==> src/rtl/rv0_core_pkg.sv <==
// Shared core-wide constants and the fetch-to-decode buffer entry.
package rv0_core_pkg;
    localparam int XLEN = 32;
    localparam logic [XLEN-1:0] RESET_ADDR = 32'h0000_0000;

    typedef struct packed {
        logic [31:0]     insn;
        logic [XLEN-1:0] addr;
    } sbuf_entry_t;
endpackage

==> src/rtl/rv_sbuf_if.sv <==
// Ready/ack handshake carrying one fetched instruction and its address.
interface rv_sbuf_if;
    import rv0_core_pkg::*;
    logic [31:0]     insn;
    logic [XLEN-1:0] addr;
    logic            rdy;
    logic            ack;

    modport source (output insn, output addr, output rdy, input ack);
    modport sink   (input insn, input addr, input rdy, output ack);
endinterface

==> src/rtl/rv0_fifo.sv <==
// Synchronous FIFO with clear; push while full is accepted when a pop happens the same cycle.
module rv0_fifo #(
    parameter int WIDTH = 32,
    parameter int DEPTH = 4,
    localparam int AW = $clog2(DEPTH)
) (
    input  logic             clk_i,
    input  logic             rst_ni,
    input  logic             clr_i,
    input  logic             push_i,
    input  logic [WIDTH-1:0] wdata_i,
    input  logic             pop_i,
    output logic [WIDTH-1:0] rdata_o,
    output logic [AW:0]      count_o
);
    localparam int AW1 = AW + 1;

    logic [WIDTH-1:0] mem_q [DEPTH];
    logic [AW-1:0]    wptr_q, rptr_q;
    logic [AW:0]      cnt_q;
    logic             full, empty, do_push, do_pop;

    assign empty   = (cnt_q == '0);
    assign full    = (cnt_q == AW1'(DEPTH));
    assign do_pop  = pop_i && !empty;
    assign do_push = push_i && (!full || do_pop);
    assign rdata_o = mem_q[rptr_q];
    assign count_o = cnt_q;

    always_ff @(posedge clk_i or negedge rst_ni) begin
        if (!rst_ni) begin
            wptr_q <= '0;
            rptr_q <= '0;
            cnt_q  <= '0;
        end else if (clr_i) begin
            wptr_q <= '0;
            rptr_q <= '0;
            cnt_q  <= '0;
        end else begin
            if (do_push) wptr_q <= wptr_q + AW'(1);
            if (do_pop)  rptr_q <= rptr_q + AW'(1);
            cnt_q <= cnt_q + AW1'(do_push) - AW1'(do_pop);
        end
    end

    always_ff @(posedge clk_i) begin
        if (do_push && !clr_i) mem_q[wptr_q] <= wdata_i;
    end
endmodule

==> src/rtl/rv0_ifu.sv <==
// Instruction fetch unit: credit-limited word fetch into a small buffer, with redirect
// that drains stale in-flight responses through a discard counter.
module rv0_ifu #(
    parameter int              XLEN       = rv0_core_pkg::XLEN,
    parameter logic [XLEN-1:0] RESET_ADDR = rv0_core_pkg::RESET_ADDR,
    parameter int              DEPTH      = 4
) (
    input  logic            clk_i,
    input  logic            rst_ni,
    input  logic            ifu_flush_i,
    input  logic [XLEN-1:0] ifu_flush_addr_i,
    output logic            imem_req_o,
    output logic [XLEN-1:0] imem_addr_o,
    input  logic            imem_gnt_i,
    input  logic            imem_rvalid_i,
    input  logic [31:0]     imem_rdata_i,
    rv_sbuf_if.source       ifu_sbuf_if
);
    import rv0_core_pkg::*;

    localparam int AW = $clog2(DEPTH);
    localparam int CW = AW + 2;
    localparam int UW = CW + 1;
    localparam logic [XLEN-1:0] ALIGN = ~XLEN'(3);

    logic [XLEN-1:0] pc_q, pc_d;
    logic [CW-1:0]   disc_q, disc_d;
    logic [AW:0]     buf_cnt, aq_cnt;
    logic [XLEN-1:0] aq_head;
    sbuf_entry_t     buf_wdata, buf_head;
    logic [UW-1:0]   used;
    logic            fire, resp_keep, buf_pop, rdy;

    // Discarded responses still occupy credit so the buffer can never overflow.
    assign used       = UW'(buf_cnt) + UW'(aq_cnt) + UW'(disc_q);
    assign imem_req_o = rst_ni && !ifu_flush_i && (used < UW'(DEPTH));
    assign imem_addr_o = pc_q;
    assign fire       = imem_req_o && imem_gnt_i;
    assign resp_keep  = imem_rvalid_i && (disc_q == '0) && !ifu_flush_i;
    assign rdy        = (buf_cnt != '0);
    assign buf_pop    = rdy && ifu_sbuf_if.ack && !ifu_flush_i;

    assign buf_wdata.insn = imem_rdata_i;
    assign buf_wdata.addr = aq_head;

    assign ifu_sbuf_if.rdy  = rdy;
    assign ifu_sbuf_if.insn = rdy ? buf_head.insn : '0;
    assign ifu_sbuf_if.addr = rdy ? buf_head.addr : '0;

    always_comb begin
        pc_d   = pc_q;
        disc_d = disc_q;
        if (ifu_flush_i) begin
            pc_d = ifu_flush_addr_i & ALIGN;
            // Everything in flight, plus a grant landing this cycle, becomes stale.
            disc_d = disc_q + CW'(aq_cnt) + CW'(imem_gnt_i) - CW'(imem_rvalid_i);
        end else begin
            if (fire) pc_d = pc_q + XLEN'(4);
            if (imem_rvalid_i && disc_q != '0) disc_d = disc_q - CW'(1);
        end
    end

    always_ff @(posedge clk_i or negedge rst_ni) begin
        if (!rst_ni) begin
            pc_q   <= RESET_ADDR & ALIGN;
            disc_q <= '0;
        end else begin
            pc_q   <= pc_d;
            disc_q <= disc_d;
        end
    end

    rv0_fifo #(.WIDTH(XLEN), .DEPTH(DEPTH)) u_addr_q (
        .clk_i   (clk_i),
        .rst_ni  (rst_ni),
        .clr_i   (ifu_flush_i),
        .push_i  (fire),
        .wdata_i (pc_q),
        .pop_i   (resp_keep),
        .rdata_o (aq_head),
        .count_o (aq_cnt)
    );

    rv0_fifo #(.WIDTH($bits(sbuf_entry_t)), .DEPTH(DEPTH)) u_ibuf (
        .clk_i   (clk_i),
        .rst_ni  (rst_ni),
        .clr_i   (ifu_flush_i),
        .push_i  (resp_keep),
        .wdata_i (buf_wdata),
        .pop_i   (buf_pop),
        .rdata_o (buf_head),
        .count_o (buf_cnt)
    );

`ifndef SYNTHESIS
    a_no_stray_rvalid: assert property (@(posedge clk_i) disable iff (!rst_ni)
        imem_rvalid_i |-> (aq_cnt != '0 || disc_q != '0));
`endif
endmodule

==> src/flat_wrapper.sv <==
// flat-port wrapper written by rule: the top's interface ports become plain ports
module rv0_ifu_flat import rv0_core_pkg::*;
#(
    parameter int              XLEN       = rv0_core_pkg::XLEN,
    parameter logic [XLEN-1:0] RESET_ADDR = rv0_core_pkg::RESET_ADDR,
    parameter int              DEPTH      = 4
)
  (clk_i, rst_ni, ifu_flush_i, ifu_flush_addr_i, imem_req_o, imem_addr_o, imem_gnt_i, imem_rvalid_i, imem_rdata_i, ifu_sbuf_if_insn, ifu_sbuf_if_addr, ifu_sbuf_if_rdy, ifu_sbuf_if_ack);
  rv_sbuf_if ifu_sbuf_if_i ();
  input  logic clk_i;
  input  logic rst_ni;
  input  logic ifu_flush_i;
  input  logic [XLEN-1:0] ifu_flush_addr_i;
  output logic imem_req_o;
  output logic [XLEN-1:0] imem_addr_o;
  input  logic imem_gnt_i;
  input  logic imem_rvalid_i;
  input  logic [31:0] imem_rdata_i;
  output wire logic [$bits(ifu_sbuf_if_i.insn)-1:0] ifu_sbuf_if_insn;
  output wire logic [$bits(ifu_sbuf_if_i.addr)-1:0] ifu_sbuf_if_addr;
  output wire logic [$bits(ifu_sbuf_if_i.rdy)-1:0] ifu_sbuf_if_rdy;
  input wire logic [$bits(ifu_sbuf_if_i.ack)-1:0] ifu_sbuf_if_ack;
  assign ifu_sbuf_if_insn = ifu_sbuf_if_i.insn;
  assign ifu_sbuf_if_addr = ifu_sbuf_if_i.addr;
  assign ifu_sbuf_if_rdy = ifu_sbuf_if_i.rdy;
  assign ifu_sbuf_if_i.ack = ifu_sbuf_if_ack;
  rv0_ifu #(.XLEN(XLEN), .RESET_ADDR(RESET_ADDR), .DEPTH(DEPTH)) u_core (.clk_i(clk_i), .rst_ni(rst_ni), .ifu_flush_i(ifu_flush_i), .ifu_flush_addr_i(ifu_flush_addr_i), .imem_req_o(imem_req_o), .imem_addr_o(imem_addr_o), .imem_gnt_i(imem_gnt_i), .imem_rvalid_i(imem_rvalid_i), .imem_rdata_i(imem_rdata_i), .ifu_sbuf_if(ifu_sbuf_if_i));
endmodule
==> config.mk <==
export PLATFORM = ihp-sg13g2
export DESIGN_NAME = rv0_ifu_flat
export DESIGN_NICKNAME = d
export VERILOG_FILES = /design/src/rtl/rv0_core_pkg.sv /design/src/rtl/rv_sbuf_if.sv /design/src/rtl/rv0_fifo.sv /design/src/rtl/rv0_ifu.sv /design/src/flat_wrapper.sv
export SDC_FILE = /design/constraint.sdc
export NUM_CORES = 1
export LEC_CHECK = 0
export ABC_AREA = 1
export BUFFER_PORTS_ARGS = -buffer_cell sg13g2_buf_2
export CAP_MARGIN = 5
export CORE_MARGIN = 25
export CORE_UTILIZATION = 45
export DETAILED_ROUTE_END_ITERATION = 10
export HOLD_SLACK_MARGIN = 0.06
export SYNTH_ARGS = -nofsm -noshare
export SYNTH_HDL_FRONTEND = slang
export SYNTH_SLANG_ARGS = --single-unit
export TNS_END_PERCENT = 30
==> constraint.sdc <==
create_clock -name clk_i -period 2.79 [get_ports clk_i]
set_clock_uncertainty 0.2 [all_clocks]
set_input_delay 0 -clock clk_i [delete_from_list [all_inputs] [get_ports clk_i]]
set_output_delay 0 -clock clk_i [all_outputs]
set_load 0.005 [all_outputs]
## Word level (Yosys, flattened, before mapping)

Memory sizes are Yosys's and may differ from the RTL's.
Cells that the tools add are included.

| storage, ports and cells | value |
|---|---|
| register bits after elaboration | 50 |
| memory bits (writable) | 384 |
| input port bits | 70 |
| output and inout bits | 98 |
| memories | 2 |

| cells by class | value |
|---|---|
| add/subtract/negate cells | 15 |
| magnitude comparators | 1 |
| equality and inequality tests | 2 |
| mux-type cells | 20 |
| reductions and logical operators | 32 |

Memories:

| memory | depth | bits a word | read ports | clocked after Yosys merged registers in | write ports | line | RTL |
|---|---|---|---|---|---|---|---|
| u_core.u_ibuf.mem_q | 4 | 64 | 1 | 0 | 1 | rv0_fifo.sv:18 | `logic [WIDTH-1:0] mem_q [DEPTH];` |
| u_core.u_addr_q.mem_q | 4 | 32 | 1 | 0 | 1 | rv0_fifo.sv:18 |  |

Operators with widths:

| cell | number |
|---|---|
| $mux 32 | 4 |
| $add 32x3->32 const B | 1 |
| $mux 2 | 8 |
| $logic_and 1x1->1 | 14 |
| $reduce_bool 2->1 | 6 |
| $add 2x1->2 const B | 4 |
| $mux 4 | 2 |
| $add 3x1->3 | 2 |
| $eq 3x3->1 const B | 2 |
| $logic_not 3->1 | 2 |
| $mux 3 | 2 |
| $sub 3x1->3 | 2 |
| $add 5x4->5 | 1 |
| $logic_not 1->1 | 5 |
| $lt 5x3->1 const B | 1 |
| $add 3x3->4 | 1 |
| $add 4x1->4 | 1 |
| $add 4x3->4 | 1 |
| $logic_not 4->1 | 1 |
| $mux 1 | 4 |
| $reduce_bool 4->1 | 1 |
| $sub 4x1->4 | 1 |
| $sub 4x1->4 const B | 1 |
| $reduce_bool 3->1 | 1 |
| $logic_or 1x1->1 | 2 |

## Longest topological paths before layout

Gate-level depths: netlist of run 1.

| depth | value |
|---|---|
| depth after elaboration | 9 |
| mapped depth | 18 |
| mapped depth without buffers | 16 |

## Hierarchy

A second synthesis of run 1 with hierarchy kept.

| second synthesis, totals | value |
|---|---|
| cells, all modules | 2326 |
| area total of the unflattened synthesis | 39255.2 sq um |

By module, submodules not included:

| module | instances | cells each | area each (sq um) | sequential area each (sq um) |
|---|---|---|---|---|
| rv0_fifo at u_core.u_ibuf | 1 | 1312 | 23265.4 | 12884.1 |
| rv0_fifo at u_core.u_addr_q | 1 | 682 | 11589.2 | 6613.5 |
| rv0_ifu | 1 | 332 | 4400.6 | 1665.6 |

## Worst setup path before layout of run 1

Ideal clock, no wire load.

| timing path | value |
|---|---|
| path kind | register to register |
| start point | register u_core.pc_q[2], in the netlist u_core.imem_addr_o[2] |
| end point | register u_core.pc_q[31], in the netlist u_core.imem_addr_o[31] |
| arrival | 1.815 ns |
| required time | 2.471 ns |
| setup slack | 0.656 ns |
| cell stages (with the launch flop) | 19 |
| path buffers | 4 |
| clock period less this slack | 2.134 ns |
| path through | dfrbpq_1 > nand2_2 > nor3_2 > nand4_1 > buf_4 > nor3_2 > nand4_1 > buf_4 > nor3_2 > nand4_1 > buf_4 > nor3_2 > nand3_1 > buf_4 > nor3_2 > nand2_2 > nand2_1 > nand3_1 > nand2_1 |

| between the ends | value |
|---|---|
| cells in the longest elaborated chain, start to end | 3 |

Ends and longest elaborated chain:

| element | line | RTL |
|---|---|---|
| from (decl) | rv0_ifu.sv:26 | `logic [XLEN-1:0] pc_q, pc_d;` |
| from (signal assigned) | rv0_ifu.sv:65 | `pc_q <= RESET_ADDR & ALIGN;` |
| from (signal assigned) | rv0_ifu.sv:68 | `pc_q <= pc_d;` |
| $add 32x3->32 | rv0_ifu.sv:58 | `if (fire) pc_d = pc_q + XLEN'(4);` |
| $mux 32 | rv0_ifu.sv:58 |  |
| $mux 32 | rv0_ifu.sv:53 | `if (ifu_flush_i) begin` |

Every way passes these cells. The select of a mux whose other input is x is not followed.
A chain may end at the register's enable or synchronous reset.

## Final worst setup path of run 1

| timing path | value |
|---|---|
| start point | register u_core.pc_q[4], in the netlist u_core.imem_addr_o[4] |
| end point | register u_core.pc_q[30], in the netlist u_core.imem_addr_o[30] |

The elaborated chain is that of the path after synthesis.

==> results.txt, run 1 <==
The width of the die is 333.0 um. Averaged over all synthesized cells, the footprint is roughly 16 um2. The required time of the critical path is approximately 2800 ps.

The beginning of the worst register-to-register path is u_core.imem_addr_o[4]. The area share of the leading cell type in the synthesized netlist is 0.5653. Of the available clock period, the critical path in the final layout requires 0.8997. The Metal2 usage in global routing came out at 0.2112. The run finished with clean final reports. The number of nets at the end of the flow came out at 3173.

Summed over all layers, the routed wires come to 76690 um. Across all register-to-register paths, the minimum setup slack is roughly 280 ps. The initial antenna violation count came out at 0. The detailed router finished its first iteration with ~850 violations. In this run the tightest slew margin relative to its limit is 0.7994. The sequential share of power came out at 0.533. The count of buffers added on input and output ports is ~160.

The tightest hold path in the finished design has a slack of ~84 ps. After synthesis, the cell types taking the most area are sg13g2_dfrbpq_1 57%, sg13g2_a21oi_1 9.6%, sg13g2_o21ai_1 9.1%. Counting instances, the worst hold path has a depth of 4.

The Metal4 track utilization from global routing came out at 0.001751. The die is between 300 and 400 um tall. The utilization after layout is 0.5795.

The worst-margin pin slew came out at 502.9 ps. The initial cell density of the core is 0.4567. The worst hold path terminates at u_core.u_ibuf.mem_q[2][61]. The post-CTS setup buffer count came out at 0.

Routability-driven placement finished with a final weighted congestion of ~0.52. Summing internal, switching and leakage power gives approximately 18000 uW. In this run the remaining antenna-violating nets after routing total 0. The buffer levels on the longest clock path came out at 3. The H-tree generated during clock tree synthesis spans 3 levels. The critical path data arrival time is between 2000 and 2500 ps. The average wire length per cell after detail routing is between 20 and 25 um. The first-pass GRT wire length came out at roughly 120000 um. The library cell occupying the most area in the post-synthesis netlist is sg13g2_dfrbpq_1.

For this run, the number of Yosys warnings is 1. The tightest min-delay check is of the in2reg type. The number of top-level pins came out at between 150 and 200. The capture point of the worst reg-to-reg path is u_core.imem_addr_o[30].

The TritonCTS buffer count came out at around 60. Buffers inserted to repair hold after CTS numbered 136. The internal power consumption came out at 13610 uW. The total die area came out at 110900 um2. The core area is 78950 um2. The total number of tap cells came out at 0.

0 antenna diodes ended up in the layout. The power density over the cells is between 300 and 400 nW/um2. The netlist area before placement came out at between 30000 and 40000 um2. The peak fanout along the critical path is 7. The share of total power dissipated in the clock network is 0.293.

The cell at the root of the clock tree is sg13g2_buf_16. The final count of pins violating max slew came to 0. The final number of hold-violating endpoints is 0. The pre-antenna-repair detailed-routing pass consisted of 5 iterations. The maximum number of pins on one net before global-route repair came out at 9. Measured in cells, the most critical reg-to-reg path has a length of 14. The TritonCTS clock tree is done. The switching component of the power came out at slightly below 4000 uW. The worst setup path is captured at a flip-flop.

The number of distinct library cell variants in the gate-level netlist after synthesis is 28. The signed area change from the synthesized netlist to the final layout is 26.89%. The worst setup path is of the reg2reg kind. For this design, the sink count on the clock tree is 416. The highest achievable clock rate came out at between 300 and 400 MHz. Synthesis inferred approximately 420 register bits. The placement row count is 74. After clock tree synthesis, the clock-pin slew on the worst setup and hold paths is 20 ps. In the final layout, the share of cells above drive strength 1 is 0.08116.

The via count of the first global-routing pass came out at 17.96k. Max-cap violations in this run came to 0. The worst hold path begins at imem_rdata_i[29].

In the routed layout, each cell is associated on average with a via count of ~5.5. Of the total power, combinational logic draws 0.173. Setup repair after global routing left no endpoint under its margin. The sum of negative setup slack came out at 0 ps. Clock latency on the worst-skew pair, taken at its later pin, is 290 ps.

IR analysis of the VDD net gives a maximum drop of approximately 7 mV. The total global routing track utilization came out at 0.08910. The number of max-fanout violations in the final report came out at 0. The routed layout has around 17k vias. The post-synthesis cell count is between 2k and 2.5k. The leakage dissipation is between 2 and 2.5 uW.

The count of unresolved DRC violations after routing came out at 0. The switching share of power is 0.2223. Post-CTS repair changed the size of 0 cells. Of the synthesized area, sequential elements account for 0.5653. The HPWL reported at the end of detailed placement is ~57000 um. The final critical-path required period is between 2000 and 3000 ps. STA classifies the critical path startpoint as a flip-flop. The global-route layer with the greatest usage is Metal2. In the global route stage, Metal3 resource usage came out at 0.1494. Global routing finished with a remaining overflow of 0. The number of setup violations in the final report is 0.
==> critical path, stage by stage, from the launching register on <==
cell and delay (ps):
sg13g2_dfrbpq_1 200, sg13g2_inv_2 90, sg13g2_nor3_2 180, sg13g2_nand4_1 210, sg13g2_nor3_2 160, sg13g2_nand4_1 180, sg13g2_nor3_2 180, sg13g2_nand4_1 230
sg13g2_nor3_2 160, sg13g2_nand3_1 200, sg13g2_nor3_2 150, sg13g2_inv_1 90, sg13g2_nand2_2 40, sg13g2_nand3_1 70, sg13g2_nand2_1 50
==> layout make-up <==
class,count,area (um2)
clock buffer,65,2948
fill,4203,33200
inverter,220,1208
multi-input combinational,1485,12950
sequential,416,20380
tie,372,2700
timing repair buffer,547,5565
==> synthesized netlist by cell type <==
| master | n |
|---|---|
| sg13g2_dfrbpq_1 | 416 |
| sg13g2_a21oi_1 | 383 |
| sg13g2_o21ai_1 | 363 |
| sg13g2_nand2_1 | 335 |
| sg13g2_inv_1 | 214 |
| sg13g2_buf_1 | 152 |
| sg13g2_nor2_1 | 151 |
| sg13g2_nand2b_1 | 71 |
| sg13g2_nand3_1 | 60 |
| sg13g2_buf_2 | 36 |
| sg13g2_a21o_1 | 30 |
| sg13g2_a22oi_1 | 26 |
| sg13g2_xnor2_1 | 22 |
| sg13g2_nor3_1 | 14 |
| sg13g2_inv_2 | 6 |
| sg13g2_and2_1 | 5 |
| sg13g2_buf_4 | 5 |
| sg13g2_nor3_2 | 5 |
| sg13g2_nand3b_1 | 4 |
| sg13g2_nand4_1 | 4 |
| sg13g2_nand2_2 | 3 |
| sg13g2_nor2b_1 | 3 |
| sg13g2_nor4_1 | 3 |
| sg13g2_a221oi_1 | 1 |
| sg13g2_nor2_2 | 1 |
| sg13g2_tiehi | 1 |
| sg13g2_tielo | 1 |
| sg13g2_xor2_1 | 1 |
==> kinds of logic (layout without fill, tap and decap cells) <==
family	Yosys count	in the layout	share of synthesized area
AO/OA/AOI/OAI	803	803	0.2065
XOR/XNOR	23	23	0.009260
buffers and inverters	413	832	0.07519
flip-flops	416	416	0.5653
other	2	372	0.0004026
AND/OR/NAND/NOR	659	659	0.1433
==> per-layer routing <==
| metal | routed length (um) | part of all wire | vias to the layer above |
|---|---|---|---|
| Metal1 | - | - | 9180 |
| Metal2 | 40070 | 0.52 | 7789 |
| Metal3 | 35240 | 0.46 | 249 |
| Metal4 | 1375 | 0.018 | 0 |
| Metal5 | 0 | 0 | - |
==> registers in the layout, summed over array words and instances (netlist names) <==
| register | flops |
|---|---|
| u_core.disc_q | 4 |
| u_core.imem_addr_o | 30 |
| u_core.u_addr_q.count_o | 3 |
| u_core.u_addr_q.mem_q | 120 |
| u_core.u_addr_q.rptr_q | 2 |
| u_core.u_addr_q.wptr_q | 2 |
| u_core.u_ibuf.count_o | 3 |
| u_core.u_ibuf.mem_q | 248 |
| u_core.u_ibuf.rptr_q | 2 |
| u_core.u_ibuf.wptr_q | 2 |
==> metrics by stage <==
stage | instances | cell area [um2] | setup slack (ps)
after floorplan | 2686 | 38740 | 656.0
after global placement | 2904 | 40580 | 356.3
after detailed placement | 2904 | 40580 | 293.1
after CTS | 3105 | 45750 | 272.3
after global routing | 3105 | 45750 | 58.62
final | 3105 | 45750 | 279.7
==> cell usage in the layout (no fill, tap or decap), types with 4 or more instances in the layout <==
cell type	instances
sg13g2_nor2_1	151
sg13g2_nand2b_1	71
sg13g2_xnor2_1	22
sg13g2_inv_1	214
sg13g2_nor3_2	5
sg13g2_a21o_1	30
sg13g2_and2_1	5
sg13g2_tielo	4
sg13g2_buf_16	65
sg13g2_o21ai_1	363
sg13g2_dlygate4sd3_1	136
sg13g2_dfrbpq_1	416
sg13g2_tiehi	368
sg13g2_a22oi_1	26
sg13g2_nand3_1	60
sg13g2_buf_2	168
sg13g2_nor3_1	14
sg13g2_a21oi_1	383
sg13g2_buf_1	239
sg13g2_nand2_1	335
sg13g2_inv_2	6
sg13g2_nand3b_1	4
sg13g2_nand4_1	4
==> how the worst max path moves through the flow <==
stage / from / endpoint / slack (ps) / cells past startpoint
after floorplan: u_core.imem_addr_o[2] / u_core.imem_addr_o[31] / 660 / 18
after global placement: u_core.imem_addr_o[5] / u_core.imem_addr_o[31] / 360 / 14
after detailed placement: u_core.imem_addr_o[4] / u_core.imem_addr_o[30] / 290 / 14
after CTS: u_core.imem_addr_o[4] / u_core.imem_addr_o[30] / 270 / 14
after global routing: u_core.imem_addr_o[4] / u_core.imem_addr_o[31] / 60 / 14
final: u_core.imem_addr_o[4] / u_core.imem_addr_o[30] / 280 / 14
==> power groups by stage <==
stage               registers, uW  clock network, uW  logic [uW]
detailed placement           9390                  0        2930
finish                       9330               5140        3030
floorplan                    9270                  0        1750
global placement             9360                  0        2860
global route                 9390               5400        3460
CTS                          9330               5190        3080
Power figures use the tool's default switching activity.
==> run 2, diff against run 1 <==
--- a/config.mk
+++ b/config.mk
@@ -8,10 +8,12 @@
 export ABC_AREA = 1
 export BUFFER_PORTS_ARGS = -buffer_cell sg13g2_buf_2
 export CAP_MARGIN = 5
+export CORE_ASPECT_RATIO = 0.6
 export CORE_MARGIN = 25
 export CORE_UTILIZATION = 45
 export DETAILED_ROUTE_END_ITERATION = 10
 export HOLD_SLACK_MARGIN = 0.06
+export PLACE_DENSITY = 0.67
 export SYNTH_ARGS = -nofsm -noshare
 export SYNTH_HDL_FRONTEND = slang
 export SYNTH_SLANG_ARGS = --single-unit
==> constraint.sdc (replaced) <==
create_clock -name clk_i -period 2.2 [get_ports clk_i]
set_clock_uncertainty 0.2 [all_clocks]
set_input_delay 0 -clock clk_i [delete_from_list [all_inputs] [get_ports clk_i]]
set_output_delay 0 -clock clk_i [all_outputs]
set_load 0.005 [all_outputs]
==> run 2 against run 1 <==
Against the previous run: the run now ends with setup timing unresolved; first-iteration DRC count is 16% lower; clock-buffer cell count stayed put; combinational power is 28% higher; core utilization is 1.2 points higher; highest routed layer unchanged.
==> results.txt, run 2 (synthesis gave the netlist of run 1 again) <==
The path class of the tightest hold or removal check is reg2reg. The buffer levels on the longest clock path came out at 3. After layout, the worst setup slack is -48.26 ps. The number of nets still failing antenna checks after routing is 0.

The number of max-fanout violations in the final report was 0. The cell at the root of the clock tree is sg13g2_buf_16. Once layout is complete, the cells apart from fillers number 3161. The number of input and output port buffers inserted is between 150 and 200.

After floorplanning, the core was divided into between 50 and 60 placement rows. Along the worst path, the maximum fanout reaches 3. The total global routing track utilization is 0.08773. VDD sags by at most about 18 mV.

The number of iterations in the first detailed-routing pass is 5. The initial utilization of the core area, before any placement, comes to 0.4587. Global routing finished with a remaining overflow of 0. The final routed wirelength across all metal layers is roughly 76000 um. The number of top-level pins is about 170.

Entering global routing, the biggest net connects 9 pins. The number of fill cells is just over 4k. Summed over all cells, the static leakage comes to between 2 and 2.5 uW. The width of the die came out at 415.4 um. The critical path data arrival time came out at around 2200 ps. Counting flops per register, the top entry is u_core.u_ibuf.mem_q. The number of clock buffers added by TritonCTS is between 60 and 70. The hold slack is 88.47 ps.

Including well taps, the total number of placed cells is between 2k and 3k. Once detailed placement completed, the half-perimeter wirelength came to 57770 um. The worst reg-to-reg setup slack came out at -50 ps. The critical path capture point type is a flip-flop. The highest achievable clock rate is roughly 440 MHz. The instance count along the most critical hold path came out at 2. The remaining max-slew budget at the tightest pin came out at 0.9003. In the layout the commonest cells are 413 x sg13g2_dfrbpq_1, 383 x sg13g2_a21oi_1, 368 x sg13g2_tiehi. The initial antenna violation count came out at 0. By startpoint and endpoint, the worst setup path is classified as reg2reg.

The signed area change from the synthesized netlist to the final layout came out at 29.01%. The DRC marker count from the first detailed-route iteration is 715. The max-capacitance violation count came out at 0. The worst setup path is launched from a flip-flop. The number of clock sinks came out at roughly 420. Of the available clock period, the critical path in the final layout requires 1.022. The via density per instance came out at between 5 and 6. The number of nets at the end of the flow is 3229.

The flow ran to the end, but the final reports show violations. The library cell used most frequently in the layout, excluding fill and tap cells, is sg13g2_dfrbpq_1. Power spread over the standard cell area amounts to roughly 480 nW/um2.

The die outline height came out at roughly 270 um. The layout cell share with drive strength beyond 1 is 0.1019. The flow inserted 0 tap cells. The later pin in the worst-skew pair is clocked with a latency of 290 ps. The required time of the critical path is approximately 2200 ps.

The final number of hold-violating endpoints is 0. The count of unresolved DRC violations after routing is 0. The number of flip-flops in the largest register came out at 248.

The global placement routability congestion is between 0.4 and 0.5. For the pin with the worst max-slew slack, the measured transition is 249.9 ps. The average wire length per cell after detail routing is ~24 um. Setup repair after global routing could not meet its margin everywhere. The TritonCTS clock tree is done. The first-pass GRT wire length came out at 120000 um.

The final count of pins violating max slew came to 0. The H-tree level count came out at 3. The depth of the most critical reg-to-reg path is 17. The final route contains 17.52k vias. The clock-pin slew on the worst setup and hold paths is 30 ps. The core area is 78600 um2.

The checks that failed: setup timing. The via count of the first global-routing pass is roughly 18k. The number of setup violations in the final report came out at 4. The worst path in the final design needs a cycle of around 2200 ps, including I/O delays and setup. The number of diodes is 0.

The total die area is approximately 110000 um2.
run 2: what timing repair did:
item | in CTS | in global routing
hold buffers | 139 | 0
endpoints found under the setup margin | 9 | 59
gates resized for setup | 3 | 22
hold endpoints to repair | 197 | 0
pin swaps | 1 | 5
setup buffers | 0 | 8
run 2: critical path, stage by stage, from the launching register on:
cell	delay [ps]
sg13g2_dfrbpq_2	190
sg13g2_nand2_2	70
sg13g2_nor3_2	110
sg13g2_nand4_1	190
sg13g2_nor3_2	120
sg13g2_nand4_1	110
sg13g2_buf_2	120
sg13g2_nor3_2	100
sg13g2_nand4_1	130
sg13g2_buf_2	120
sg13g2_nor3_2	100
sg13g2_nand3_1	150
sg13g2_buf_2	130
sg13g2_inv_2	40
sg13g2_nand2b_1	80
sg13g2_nand2_1	50
sg13g2_nand3_1	70
sg13g2_nand2_1	40
run 2: layer usage:
layer	up-vias	GRT usage	wire, um
Metal5	-	0	0
Metal4	0	0.0007131	1664
Metal3	300	0.1446	33610
Metal2	7957	0.2119	40570
Metal1	9263	-	-
run 2: area by class of cell:
class                           instances  area [um2]  area share
Multi-Input combinational cell       1485       13000      0.2795
Tie cell                              372        2700     0.05805
Inverter                              220        1216     0.02614
Timing Repair Buffer                  603        6263      0.1347
Sequential cell                       416       20380      0.4383
Clock buffer                           65        2948     0.06339
run 2: worst paths after layout:
kind,startpoint,to
worst max register to register,u_core.imem_addr_o[3],u_core.imem_addr_o[29]
worst min-delay path,u_core.u_addr_q.mem_q[0][11],u_core.u_addr_q.mem_q[0][11]
min in group asynchronous,rst_ni,u_core.u_ibuf.count_o[1]
worst min register to register,u_core.u_addr_q.mem_q[0][11],u_core.u_addr_q.mem_q[0][11]
max in group asynchronous,rst_ni,u_core.imem_addr_o[10]
worst max-delay path,u_core.imem_addr_o[3],u_core.imem_addr_o[29]
run 2: stage by stage:
stage	TNS, ps	util	setup slack (ps)	power (uW)	cell area (um2)
2_1_floorplan	0	-	65.98	13980	38740
3_3_place_gp	0	0.5238	91.64	15490	41170
3_5_place_dp	-111.9	0.5240	-33.31	15610	41190
4_1_cts	0	0.5906	7.802	22360	46420
5_1_grt	-857.5	0.5917	-188.2	23200	46510
6_report	-112.5	0.5917	-48.26	22270	46510
run 2: report_power, final:
part	internal, uW	switching, uW
sequential	11500	377
clock	4290	2250
combinational	1580	2300
==> run 3, diff against run 2 <==
--- a/config.mk
+++ b/config.mk
@@ -9,7 +9,6 @@
 export BUFFER_PORTS_ARGS = -buffer_cell sg13g2_buf_2
 export CAP_MARGIN = 5
 export CORE_ASPECT_RATIO = 0.6
-export CORE_MARGIN = 25
 export CORE_UTILIZATION = 45
 export DETAILED_ROUTE_END_ITERATION = 10
 export HOLD_SLACK_MARGIN = 0.06
==> run 3 against run 2 <==
Against the previous run: the flow still finishes with violations (setup timing); setup slack got worse by 8.4 ps; final cell count increased by 0.38%; via count increased by 1.6%; sequential power about the same; combinational power about the same; hold slack got worse by 2.3 ps; design area increased by 0.18%; global-route usage increased by 0.81 points; largest cell class unchanged.
==> results.txt, run 3 (synthesis gave the netlist of run 1 again) <==
For the finished layout, the period the worst path requires is roughly 2300 ps. For this run, the total global-route usage over all layers was measured as 0.09584. The remaining max-slew budget at the tightest pin is 0.8956. The core area came out at 78600 um2. The cell at the root of the clock tree is sg13g2_buf_16. The post-route cell area came out at roughly 47000 um2.

Summed over all nets, the half-perimeter wirelength after detailed placement is 57140 um. The layout cell share with drive strength beyond 1 came out at 0.09801. The H-tree level count came out at 3. Walking the worst path, the cells encountered are nand2_2, nor3_2, nand4_1, nor3_2, nand4_1, buf_2, nor3_2, nand4_1, buf_2, nor3_2, nand3_1, buf_1, nor3_2, nand3_1, nand3_1, nand2_1. The worst-margin pin slew is between 200 and 300 ps. CTS saw 416 sinks. The register with the highest flop count is u_core.u_ibuf.mem_q.

The number of nets at the end of the flow came out at 3241. Summing over every cut layer, the via total after detailed routing is around 18k. Data on the critical path is required at its endpoint by between 2000 and 2500 ps. Across all setup checks in the final design, the least slack found is -56.63 ps. Along the worst path, the maximum fanout reaches 4. The die is ~250 um tall.

The placement row count is between 50 and 60. The max-capacitance violation count is 0. TritonCTS built the clock tree. The number of flip-flops in the largest register is ~250. The first TritonRoute pass finished after 5 iterations. After detailed routing, the average wire length per cell comes to roughly 24 um. The critical path starts at u_core.imem_addr_o[3]. The width of the die came out at between 400 and 500 um. The DRC marker count from the first detailed-route iteration came out at between 900 and 1k. The highest achievable clock rate came out at roughly 440 MHz. For the worst-skew pair, the clock arrives at the later sink with an insertion delay of between 200 and 300 ps. At the end of the flow the core is filled with cells to 0.5928. IR analysis of the VDD net gives a maximum drop of ~12 mV. The instance count along the most critical hold path came out at 2. The clock-pin slew on the worst setup and hold paths is 30 ps. The via count of the first global-routing pass came out at between 15k and 20k. The number of cells on the critical path is 16. The worst register-to-register path has a depth of 16. The count of unresolved DRC violations after routing is 0.

The number of max-fanout violations in the final report came out at 0. The signed area change from the synthesized netlist to the final layout is 29.25%. Setup repair after global routing could not meet its margin everywhere. The worst hold path belongs to the class reg2reg.

The number of input and output port buffers inserted came out at 161. The start point of the worst min-delay path is u_core.u_addr_q.mem_q[0][9]. The initial cell density of the core came out at 0.4587. For this design, the slowest cell found on the critical path is sg13g2_dfrbpq_2.

The checks that failed: setup timing. The most common library cell in the layout ignoring fill and taps is sg13g2_dfrbpq_1. The power density over the cells is about 480 nW/um2. The delay of the slowest cell on the worst path is 190 ps.

The via density per instance is 5.612. In this run the critical register-to-register path is launched from u_core.imem_addr_o[3]. The cell repeated most along the worst path is sg13g2_nor3_2. The worst setup path is launched from a flip-flop.

Dividing the final minimum period by the clock period gives 1.026. The design draws between 20000 and 25000 uW. The final routed wirelength across all metal layers came out at 75880 um. The number of nets still failing antenna checks after routing is 0. The number of top-level pins is approximately 170.

The largest delay contributor family on the critical path is simple AND/OR/NAND/NOR gates. The final number of hold-violating endpoints is 0. In this run the static leakage power is roughly 2.3 uW.

The overflow left after global routing came out at 0. The first-pass GRT wire length came out at roughly 120000 um. The worst setup path is captured at a flip-flop. The number of setup violations in the final report is 4.

Together, buffers and inverters on the worst path number 3. In the layout the commonest cells are 413 x sg13g2_dfrbpq_1, 383 x sg13g2_a21oi_1, 368 x sg13g2_tiehi. The initial antenna violation count was 0.

The run finished, with violations left. At the end of routability-driven placement, the weighted congestion stood at about 0.46. The total die area came out at 101800 um2. During tapcell insertion the tool placed 0 well taps. The critical path data arrival time came out at ~2200 ps. The classification of the worst setup path is reg2reg. The TritonCTS buffer count is a little over 60.

The maximum number of pins on one net before global-route repair is 9. In this run the deepest clock path goes through 3 buffers. The final count of pins violating max slew came out at 0. The placed standard-cell area came out at approximately 41000 um2.

The number of diodes is 0.
run 3: cell types whose count changed in the layout (fill, tap and decap cells not counted), moves of 2 or more:
cell,change
sg13g2_inv_2,-2
sg13g2_buf_1,+18
sg13g2_buf_2,-8
sg13g2_dlygate4sd3_1,+3
run 3: final cells by class:
class                           instances  area (um2)
Clock buffer                           65        2948
Timing Repair Buffer                  615        6347
Inverter                              220        1217
Sequential cell                       416       20380
Multi-Input combinational cell       1485       13000
Tie cell                              372        2700
Fill cell                            4165       32000
run 3: power by group:
group          total [uW]  switching [uW]  internal [uW]
clock                6540            2250           4290
combinational        3870            2310           1560
sequential          11800             381          11500
run 3: layer usage:
layer | global-route usage | vias up | wire, um
Metal5 | 0 | - | 0
Metal2 | 0.2305 | 8172 | 40330
Metal1 | - | 9298 | -
Metal3 | 0.1584 | 336 | 33680
Metal4 | 0.0009085 | 0 | 1863
run 3: stage by stage:
step | setup TNS (ps) | hold WS, ps | instances | setup WS [ps]
detailed placement | -51.20 | -25.61 | 2958 | -49.06
CTS | 0 | 61.13 | 3165 | 8.217
floorplan | 0 | -103.0 | 2686 | 65.98
finish | -156.9 | 86.14 | 3173 | -56.63
global route | -1871 | 63.48 | 3173 | -251.7
global placement | 0 | -25.77 | 2956 | 76.15
run 3: path summary, 6_finish.rpt:
| path | to | slack, ps |
|---|---|---|
| worst min-delay path | u_core.u_addr_q.mem_q[0][9] | 90 |
| max in group asynchronous | u_core.imem_addr_o[6] | 730 |
| worst max-delay path | u_core.imem_addr_o[31] | -60 |
| min in group asynchronous | u_core.disc_q[0] | 290 |
| worst min register to register | u_core.u_addr_q.mem_q[0][9] | 90 |
| worst max register to register | u_core.imem_addr_o[31] | -60 |
run 3: worst register-to-register path, delay by kind of cell, from the launching register on:
kind | cells | stage delay, ps
DFF | 1 | 190
buffers and inverters | 3 | 350
and+or+nand+nor | 13 | 1400
run 3: timing repair:
item,CTS,global route
gates resized for setup,0,26
cloned,0,0
setup endpoints to repair,4,269
setup buffers,1,8
hold buffers,141,0
hold endpoints to repair,193,0
